### config.mk
export PLATFORM = asap7
export DESIGN_NAME = reg_bank
export DESIGN_NICKNAME = d
export VERILOG_FILES = /design/src/rtl/reg_bank.sv
export SDC_FILE = /design/constraint.sdc
export NUM_CORES = 1
export LEC_CHECK = 0
export ABC_AREA = 1
export BUFFER_PORTS_ARGS = -buffer_cell BUFx2_ASAP7_75t_R
export CORE_UTILIZATION = 42
export CORNER = TC
export CTS_BUF_LIST = BUFx2_ASAP7_75t_R
export DETAILED_ROUTE_END_ITERATION = 7
export SYNTH_ARGS = -nofsm -noshare
export SYNTH_HDL_FRONTEND = slang
export SYNTH_SLANG_ARGS = --single-unit
### constraint.sdc
# times in ps, capacitances in fF
create_clock -name clk -period 270 [get_ports clk]
set_input_delay 54 -clock clk [delete_from_list [all_inputs] [get_ports clk]]
set_output_delay 54 -clock clk [all_outputs]
set_load 1 [all_outputs]
### src/rtl/reg_bank.sv
// rtl/reg_bank.sv - DEPTH x WIDTH register bank, 1 write / 2 registered reads, bulk clear
// Optional same-cycle read forwarding: define REG_BANK_FORWARD_EN.
module reg_bank #(
    parameter int WIDTH = 8,
    parameter int DEPTH = 8,
    parameter int AW    = 3
) (
    input  logic             clk,
    input  logic             rst,
    input  logic             we,
    input  logic [AW-1:0]    waddr,
    input  logic [WIDTH-1:0] wdata,
    input  logic [AW-1:0]    raddr_a,
    output logic [WIDTH-1:0] rdata_a,
    input  logic [AW-1:0]    raddr_b,
    output logic [WIDTH-1:0] rdata_b,
    input  logic             clr_req,
    output logic             busy,
    output logic             wr_drop
);

    typedef enum logic {IDLE = 1'b0, CLEAR = 1'b1} state_t;

    localparam logic [AW-1:0] LAST_ADDR = AW'(DEPTH - 1);

    state_t           state;
    state_t           state_next;
    logic [AW-1:0]    ptr;
    logic [WIDTH-1:0] mem [DEPTH];

    logic             wr_en;
    logic [AW-1:0]    wr_addr;
    logic [WIDTH-1:0] wr_val;

    // A clear cycle is just a write of zero to mem[ptr]; host writes only land in IDLE.
    assign wr_en   = (state == CLEAR) || we;
    assign wr_addr = (state == CLEAR) ? ptr : waddr;
    assign wr_val  = (state == CLEAR) ? '0 : wdata;

    always_ff @(posedge clk) begin
        if (rst) begin
            state <= IDLE;
        end else begin
            state <= state_next;
        end
    end

    always_comb begin
        state_next = state;
        case (state)
            IDLE:    if (clr_req) state_next = CLEAR;
            CLEAR:   if (ptr == LAST_ADDR) state_next = IDLE;
            default: state_next = IDLE;
        endcase
    end

    always_comb begin
        busy = (state == CLEAR);
    end

    always_ff @(posedge clk) begin
        if (rst) begin
            ptr     <= '0;
            wr_drop <= 1'b0;
        end else begin
            ptr     <= (state == CLEAR) ? ptr + AW'(1) : '0;
            wr_drop <= (state == CLEAR) && we;
        end
    end

    always_ff @(posedge clk) begin
        if (rst) begin
            for (int i = 0; i < DEPTH; i++) begin
                mem[i] <= '0;
            end
        end else if (wr_en) begin
            mem[wr_addr] <= wr_val;
        end
    end

    always_ff @(posedge clk) begin
        if (rst) begin
            rdata_a <= '0;
            rdata_b <= '0;
        end else begin
`ifdef REG_BANK_FORWARD_EN
            rdata_a <= (wr_en && raddr_a == wr_addr) ? wr_val : mem[raddr_a];
            rdata_b <= (wr_en && raddr_b == wr_addr) ? wr_val : mem[raddr_b];
`else
            rdata_a <= mem[raddr_a];
            rdata_b <= mem[raddr_b];
`endif
        end
    end

endmodule
* Word-level counts from Yosys, hierarchy flattened *
Memory sizes are Yosys's and may differ from the RTL's. A register that Yosys moved wholly into a read port is not among the register bits.
Cells that the tools add are included.
W data, S select, Z words.

word-level totals
  memories kept = 1
  RAM bits = 64
  output and inout port bits = 18
  logic and storage cells = 24
  bits of input ports = 21
  register bits = 5

memories
  name  words  bits a word  rd ports  clocked after Yosys merged registers in  write ports  line  text
  mem   8      8            2         2                                        8            29    logic [WIDTH-1:0] mem [DEPTH];

operators by class
  reductions and logical operators = 4
  add/subtract/negate cells = 1
  bitwise logic cells = 1
  equality and inequality tests = 1
  mux-type cells = 13

operators with widths
  operator               count
  $mux W8                2
  $mux W1                8
  $reduce_or A8 Y1       1
  $mux W3                2
  $add A3 B1 Y3 const B  1
  $eq A3 B3 Y1 const B   1
  $pmux W1 S2            1
  $reduce_or A2 Y1       1
  $logic_and A1 B1 Y1    1
  $logic_or A1 B1 Y1     1
  $not A1 Y1             1

* Longest topological paths before layout *
Gate-level depths: netlist (run 1).

  depth after elaboration = 6
  gate-level depth with buffers = 7
  gate-level depth less buffers = 5

* Worst setup path after synthesis (run 1) *
Ideal clock, no wire load.

  kind = register to register
  start point = register state, in the netlist busy
  end point = memory mem[2][0]
  cell stages (with the launch flop) = 8
  required time = 248.5 ps
  setup time = 21.5 ps
  data arrival time = 222.8 ps
  slack = 25.7 ps
  path buffers = 2
  clock period less this slack = 244.3 ps
  cells stage by stage = DFFHQNx1 -> BUFx6f -> NAND2x1 -> OAI21x1 -> NOR2x2 -> BUFx6f -> NAND3x1 -> OAI21x1

RTL lines
  element                 line  text
  start, declared         26    state_t state;
  start signal, assigned  44    state <= state_next;
  end, declared           29

==> results.json, run 1 <==
{
  "synth_xor_area_share_pct": 0,
  "drtAntennaViolNets": 0,
  "wl_um": 1540,
  "synth_most_common_cell": "OAI21x1",
  "cts_buffers": 9,
  "min_period_ps": 257,
  "powerDensity_nw_per_um2": 9630,
  "grt_max_degree": 49,
  "area_delta_synth_final_pct": 7.70,
  "synth-simple-area-share_pct": 27.9,
  "antenna_cells": 0,
  "fillCellCount": 892,
  "yosys_warnings": 1,
  "ys.flop_type": "DFFHQNx1",
  "ys_ff_latch": 85,
  "cts_buffer_depth": 2,
  "finalCritPeriodShare_pct": 95.1,
  "leakagePower_uw": 0.0638,
  "path_max_fanout": 8,
  "drive_above_1_share_pct": 22.7,
  "placed_cell_area_um2": 80.1,
  "holdCritPathClass": "input port to flip-flop",
  "cts.clk_slew.worst_paths_ps": 43,
  "crit_top_cell": "OAI21x1",
  "syn-instance-count": 562,
  "tightestPinTransition_ps": 124,
  "report.final.slew_viol_count": 0,
  "fmax_mhz": 3890,
  "synthArstFlopShare_pct": 0,
  "crit_type": "flip-flop to flip-flop",
  "netlist.top_cell.by_area": "DFFHQNx1",
  "max_stage_delay_ps": 65,
  "worstPathRequired_ps": 322,
  "grt_use_total_pct": 8.15,
  "avgSynthCellArea_um2": 0.135,
  "grt_pass1_wl_um": 2450,
  "skew_ps": 6.44,
  "drv_cap": 0,
  "synth_comb_area_leader": "compound AO/OA/AOI/OAI gates",
  "start_kind": "flip-flop",
  "routedWlPerCell_um": 2.20,
  "yosysSeqAreaShare_pct": 32.7,
  "status": "finished clean",
  "cts_tree": "built",
  "cpMaxStageDelayCell": "DFFHQNx1",
  "grt.m2_usage_pct": 20.4,
  "setup_tns_ps": 0,
  "cts_root_buf": "BUFx2",
  "first_global_vias": 4563,
  "final_cell_area_um2": 81.6,
  "clk_latency_ps": 69,
  "synth_top_cell_area_share_pct": 32.7,
  "peakVddDrop_mv": 2.44,
  "overflow": 0,
  "synth_top_cells_by_area": "DFFHQNx1 (33%), OAI21x1 (19%), NAND3x1 (14%)",
  "dr.pass1.iters": 4,
  "setup_violations": 0,
  "use_m4_pct": 2.01,
  "cts_num_sinks": 85,
  "m3_usage_pct": 15.0,
  "io_buffers": 38,
  "synth-compound-area-share_pct": 31.5,
  "core-area_um2": 177,
  "vias_per_cell": 6.96,
  "crit_arrival_ps": 309,
  "yosys.area_share.adder_pct": 0,
  "final_net_count": 616,
  "synth.top_cells.by_count": "OAI21x1 (124), DFFHQNx1 (85), NAND3x1 (64), NOR2x1 (54), AO21x1 (49)",
  "synth.distinct_cells": 22,
  "first_iter_violations": 103,
  "fp.dieH_um": 15.4,
  "initial_core_util_pct": 42.8,
  "htreeDepth": 3,
  "grt_busiest_layer": "M2",
  "syn_area_um2": 75.8,
  "gp_congestion": 0.532,
  "dieArea_um2": 238,
  "utilization_pct": 46.1,
  "io_pins": 39,
  "num_vias": 4861,
  "hold_viol_final": 0,
  "rrSetupSlack_ps": 13,
  "max-slew-margin-rel_pct": 61.3,
  "worst_setup_path_end_kind": "flip-flop",
  "drc": 0,
  "die_w_um": 15.4,
  "path_cells": "BUFx3, NOR2x1, NOR2x2, NAND2x1, OAI21x1, OAI21x1",
  "mappedNetlistNets": 583,
  "rsz0062_at_grt": "false",
  "num_rows": 49,
  "dp_hpwl_um": 1180
}
critical path, delay by kind of cell, from the launching register on:
| kind | cells | cell delay, ps |
|---|---|---|
| DFF | 1 | 65 |
| AOI/OAI and AO/OA | 2 | 64 |
| buffers and inverters | 1 | 29 |
| and+or+nand+nor | 3 | 78 |
registers in the layout, summed over array words and instances, names as in the netlist:
register and flops:
wr_drop 1, busy 1, ptr 3, rdata_a 8, mem 64, rdata_b 8
power by group:
part / internal (µW) / switching [µW]
clock network: 43.8 / 133
registers: 391 / 12.8
logic: 70.0 / 134
kinds of logic after synthesis:
group / Yosys count
flip-flops: 85
buffers and inverters: 86
AO/OA/AOI/OAI: 209
AND/OR/NAND/NOR: 182
per-layer routing:
metal | part of all wire (%) | wire length, µm
M7 | 0 | 0
M2 | 45 | 697
M6 | 0 | 0
M4 | 6.0 | 92
M5 | 2.3 | 35
M3 | 46 | 711
metrics by stage:
step	power [µW]	hold WS, ps	cells	setup WS (ps)
CTS	789	11.0	697	4.81
finish	786	15.5	698	13.2
detailed placement	625	52.3	678	24.0
global placement	623	51.7	678	26.9
global route	812	5.99	698	0.451
floorplan	596	50.3	562	25.7
placed cells by master (no fill, tap or decap):
| cell | count |
|---|---|
| INVx1 | 41 |
| OAI21x1 | 124 |
| NOR2x1 | 54 |
| OR2x2 | 1 |
| AND3x1 | 2 |
| NOR2x2 | 8 |
| AND2x2 | 42 |
| DFFHQNx1 | 85 |
| NAND3x1 | 64 |
| AND2x4 | 1 |
| BUFx3 | 11 |
| INVx4 | 3 |
| OR3x1 | 1 |
| BUFx2 | 50 |
| INVx2 | 2 |
| NAND2x1 | 9 |
| OA21x2 | 1 |
| AOI211x1 | 16 |
| BUFx6f | 13 |
| AOI21x1 | 19 |
| AO21x1 | 49 |
| INVx3 | 4 |
final timing paths:
check                                  to  cells past startpoint  startpoint
worst min register to register  mem[2][1]                      1   mem[2][1]
worst max-delay path            mem[4][1]                      6        busy
worst max register to register  mem[4][1]                      6        busy
worst min-delay path                 busy                      3     clr_req
cell type report:
type | count | area, µm² | area share, %
clock inverter | 7 | 0.510 | 0.625
inverter | 43 | 1.95 | 2.39
tap | 98 | 2.86 | 3.50
sequential | 85 | 24.8 | 30.4
multi-input combinational | 391 | 45.0 | 55.1
timing repair buffer | 65 | 5.85 | 7.17
clock buffer | 9 | 0.656 | 0.804
what timing repair did:
action | 4_1_cts | 5_1_grt
setup endpoints to repair | 0 | 1
hold endpoints to repair | 3 | 0
setup buffers | 0 | 1
resized for setup | 0 | 1
hold buffers | 3 | 0
(Power assumes the default switching activity.)
==> inputs of run 2 (changes only) <==
--- a/config.mk
+++ b/config.mk
@@ -7,10 +7,12 @@
 export LEC_CHECK = 0
 export ABC_AREA = 1
 export BUFFER_PORTS_ARGS = -buffer_cell BUFx2_ASAP7_75t_R
+export CAP_MARGIN = 20
 export CORE_UTILIZATION = 42
 export CORNER = TC
-export CTS_BUF_LIST = BUFx2_ASAP7_75t_R
+export CTS_BUF_LIST = BUFx4_ASAP7_75t_R
 export DETAILED_ROUTE_END_ITERATION = 7
+export PLACE_DENSITY = 0.7
 export SYNTH_ARGS = -nofsm -noshare
 export SYNTH_HDL_FRONTEND = slang
 export SYNTH_SLANG_ARGS = --single-unit
==> run 2 against run 1 <==
- critical path depth is 3 lower
- worst setup slack gained 5.3 ps
- fmax grew 2.1%
- combinational power is essentially flat
- first-iteration DRC count shrank 31%
- non-clock buffer count down 5
- global-route usage hardly changed
- final cell count shrank 0.72%
- via count rose by 0.99%
- sequential share of layout area about the same
- clock power grew 21%
- routed wire length rose by 0.72%
- largest cell class unchanged
==> results.json, run 2 (same netlist as run 1, synthesis figures left out) <==
{
  "grt_pass1_wl_um": 2460,
  "worstPathRequired_ps": 216,
  "area_delta_synth_final_pct": 7.60,
  "p_comb_share_pct": 24.7,
  "holdBufCountCts": 0,
  "dp_hpwl_um": 1190,
  "cts_root_buf": "BUFx4",
  "hold_viol_final": 0,
  "cts_tree": "built",
  "gp_congestion": 0.532,
  "leakagePower_uw": 0.0638,
  "dieArea_um2": 238,
  "rsz0062_at_grt": "false",
  "grt_max_degree": 49,
  "grt_use_total_pct": 8.13,
  "cts.clk_slew.worst_paths_ps": 26,
  "first_iter_violations": 71,
  "drc": 0,
  "cts_buffers": 9,
  "first_global_vias": 4599,
  "setup_violations": 0,
  "max-slew-margin-rel_pct": 60.0,
  "num_rows": 49,
  "ctsResizeCount": 0,
  "internal-power_uw": 538,
  "tightestPinTransition_ps": 128,
  "final_common_cell": "OAI21x1",
  "finalPower_uw": 822,
  "drtAntennaViolNets": 0,
  "dr.pass1.iters": 5,
  "setup_ws_ps": 18.5,
  "top_register": "mem",
  "cts_num_sinks": 85,
  "io_buffers": 38,
  "wl_m4_um": 86,
  "report.final.slew_viol_count": 0,
  "place_ws_ps": 18.7,
  "wl_m2_um": 696,
  "powerDensity_nw_per_um2": 10100,
  "cts_buffer_depth": 2,
  "skew_ps": 4.60,
  "fmax_mhz": 3980,
  "power_switching_uw": 284,
  "crit_arrival_ps": 198,
  "fp.dieH_um": 15.4,
  "die_w_um": 15.4,
  "layout_common_cells": "OAI21x1 (124), DFFHQNx1 (85), NAND3x1 (64)",
  "vias_per_cell": 7.08,
  "start_kind": "flip-flop",
  "crit_type": "flip-flop to primary output",
  "worst_setup_path_end_kind": "primary output",
  "p_seq_share_pct": 49.3,
  "overflow": 0,
  "largest_register_ffs": 64,
  "peakVddDrop_mv": 2.73,
  "clockPowerShare_pct": 26.0,
  "min_period_ps": 252,
  "whs_ps": 6.82,
  "holdCritPathClass": "input port to flip-flop",
  "routedWlPerCell_um": 2.23,
  "clk_latency_ps": 66,
  "io_pins": 39,
  "wl_um": 1550,
  "core-area_um2": 177,
  "drv_cap": 0,
  "finalCritPeriodShare_pct": 93.2,
  "initial_core_util_pct": 42.8,
  "final_net_count": 611,
  "top_regs": "mem x64, rdata_a x8, rdata_b x8",
  "swShare_pct": 34.6,
  "postCtsSetupRepairBufs": 0,
  "status": "finished clean",
  "path_max_fanout": 7,
  "antenna_cells": 0,
  "setup_tns_ps": 0,
  "wl_m3_um": 721,
  "drive_above_1_share_pct": 22.0,
  "htreeDepth": 3,
  "num_vias": 4909
}
run 2: cell types whose count changed in the layout (fill, tap and decap cells not counted), sizes merged:
cell	previous run	this run
INV	50	49
BUF	74	70
run 2: path summary, 6_finish.rpt:
check                           startpoint        end  slack (ps)  depth (start not counted)
worst max-delay path                  busy       busy          18                          3
worst min-delay path               clr_req       busy           7                          2
worst min register to register   mem[1][7]  mem[1][7]          52                          1
worst max register to register        busy  mem[5][1]          20                          6
run 2: area by class of cell:
| cell class | count | area [µm²] |
|---|---|---|
| sequential | 85 | 24.8 |
| fill | 862 | 95.7 |
| multi-input combinational | 391 | 45.0 |
| tap | 98 | 2.86 |
| clock buffer | 10 | 1.02 |
| clock inverter | 6 | 0.481 |
| timing repair buffer | 60 | 5.45 |
| inverter | 43 | 1.94 |
run 2: per-layer routing:
layer  track usage [%]  vias up  share of wire (%)
M5                2.73        0                2.8
M2                20.3     2736                 45
M3                14.9      195                 47
M6                   0        0                  0
M1                   -     1951                  -
M7                   0        -                  0
M4                1.84       27                5.6
run 2: power by group through the flow:
stage / clock [µW] / sequential [µW] / combinational [µW]
final: 214 / 406 / 203
after global routing: 225 / 406 / 212
after CTS: 213 / 405 / 203
after detailed placement: 0 / 422 / 203
after global placement: 0 / 421 / 200
after floorplan: 0 / 419 / 177
run 2: critical path, stage by stage (launching register included):
cell and delay [ps]:
DFFHQNx1 60, BUFx3 29, INVx2 19, BUFx2 24
run 2: stage by stage:
step                utilization, %  cell area (µm²)  instances
floorplan                        -             75.8        562
global route                  46.0             81.5        693
finish                        46.0             81.5        693
detailed placement            45.2             80.0        677
CTS                           46.0             81.5        693
global placement              45.2             80.0        677
==> inputs of run 3 (changes only) <==
--- a/config.mk
+++ b/config.mk
@@ -8,6 +8,7 @@
 export ABC_AREA = 1
 export BUFFER_PORTS_ARGS = -buffer_cell BUFx2_ASAP7_75t_R
 export CAP_MARGIN = 20
+export CORE_ASPECT_RATIO = 2
 export CORE_UTILIZATION = 42
 export CORNER = TC
 export CTS_BUF_LIST = BUFx4_ASAP7_75t_R
==> run 3 against run 2 <==
- utilization increased by 0.87 points
- worst setup slack lost 2.1 ps
- power fell by 0.83%
- register-to-register slack worse by 4 ps
- largest cell class unchanged
- global-route usage fell by 0.58 points
- clock power fell by 6%
- count of clock-buffer cells in the layout is 1 lower
- critical path depth grew 4
- first-iteration DRC count rose by 9.9%
- final area rose by 2.7%
- non-clock buffer count rose by 9
==> results.json, run 3 (same netlist as run 1, synthesis figures left out) <==
{
  "first_global_vias": 4469,
  "drive_above_1_share_pct": 23.1,
  "skew_ps": 5.17,
  "dieArea_um2": 241,
  "largest_register_ffs": 64,
  "wl_m3_um": 785,
  "fmax_mhz": 3940,
  "setup_tns_ps": 0,
  "drc": 0,
  "cts_tree": "built",
  "rsz0062_at_grt": "false",
  "min_period_ps": 254,
  "routedWlPerCell_um": 1.95,
  "fp.dieH_um": 21.0,
  "dp_hpwl_um": 1170,
  "cts_buffer_depth": 2,
  "cts_buffers": 9,
  "cts_root_buf": "BUFx4",
  "holdBufCountCts": 0,
  "drv_cap": 0,
  "top_register": "mem",
  "num_vias": 4811,
  "max-slew-margin-rel_pct": 64.8,
  "worst_setup_path_end_kind": "flip-flop",
  "layout_common_cells": "OAI21x1 (124), DFFHQNx1 (85), NAND3x1 (64)",
  "clk_latency_ps": 65,
  "status": "finished clean",
  "num_rows": 70,
  "hold_path_depth": 2,
  "antenna_cells": 0,
  "grt_max_degree": 49,
  "vias_per_cell": 6.48,
  "dr.pass1.iters": 3,
  "final_net_count": 620,
  "io_buffers": 38,
  "overflow": 0,
  "path_max_fanout": 13,
  "crit_arrival_ps": 313,
  "worstPathRequired_ps": 330,
  "ctsResizeCount": 0,
  "gp_congestion": 0.558,
  "area_delta_synth_final_pct": 10.5,
  "finalPower_uw": 815,
  "core-area_um2": 179,
  "initial_core_util_pct": 42.4,
  "start_kind": "flip-flop",
  "grt_pass1_wl_um": 2320,
  "hold_viol_final": 0,
  "report.final.slew_viol_count": 0,
  "wl_m4_um": 60,
  "peakVddDrop_mv": 3.46,
  "io_pins": 39,
  "final_common_cell": "OAI21x1",
  "htreeDepth": 3,
  "die_w_um": 11.5,
  "cts_num_sinks": 85,
  "finalCritPeriodShare_pct": 93.9,
  "crit_type": "flip-flop to flip-flop",
  "postCtsSetupRepairBufs": 0,
  "wl_m2_um": 578,
  "fillCellCount": 942,
  "first_iter_violations": 78,
  "holdCritPathClass": "input port to flip-flop",
  "drtAntennaViolNets": 0,
  "tightestPinTransition_ps": 113,
  "r2r_cells": 7,
  "cts.clk_slew.worst_paths_ps": 27,
  "powerDensity_nw_per_um2": 9740,
  "wl_um": 1450,
  "setup_violations": 0,
  "leakagePower_uw": 0.0654,
  "grt_use_total_pct": 7.55,
  "top_regs": "mem x64, rdata_a x8, rdata_b x8"
}
run 3: final cells by class:
type                       count  area [µm²]  share of cell area [%]
sequential                    85        24.8                    29.6
clock buffer                   9       0.919                    1.10
inverter                      43        1.94                    2.32
multi-input combinational    391        45.0                    53.7
timing repair buffer          69        6.53                    7.80
tap                          140        4.08                    4.88
clock inverter                 6       0.496                   0.592
run 3: worst paths after layout:
kind             start        end  slack, ps
min            clr_req       busy          7
min reg2reg  mem[2][6]  mem[2][6]         51
max reg2reg       busy  mem[1][6]         16
max               busy  mem[1][6]         16
run 3: worst max-delay path, stage by stage (launching register included):
cell and delay, ps:
DFFHQNx1 62, BUFx6f 27, INVx2 18, OAI21x1 26, NOR2x2 32, BUFx6f 35, NAND3x1 25, OAI21x1 15
run 3: metrics by stage:
step | std cells | hold slack [ps] | utilization [%] | setup WS, ps | instance area, µm²
final | 743 | 7.22 | 46.9 | 16.4 | 83.7
after global routing | 743 | 3.19 | 46.9 | 7.46 | 83.7
after CTS | 743 | 6.65 | 46.9 | 16.2 | 83.7
after detailed placement | 728 | 52.1 | 46.1 | 22.1 | 82.3
after global placement | 728 | 51.3 | 46.1 | 25.9 | 82.3
after floorplan | 562 | 50.3 | - | 25.7 | 75.8
run 3: layer usage:
| metal | track usage [%] | share of wire [%] | vias up |
|---|---|---|---|
| M5 | 1.64 | 1.9 | 0 |
| M6 | 0 | 0 | 0 |
| M2 | 16.5 | 40 | 2667 |
| M1 | - | - | 1968 |
| M3 | 16.8 | 54 | 149 |
| M4 | 1.31 | 4.1 | 27 |
| M7 | 0 | 0 | - |
run 3: power by group:
part	internal, µW	switching (µW)	leakage (µW)
logic	73.7	134	0.0449
registers	392	12.5	0.0188
clock network	70.4	132	0.00164
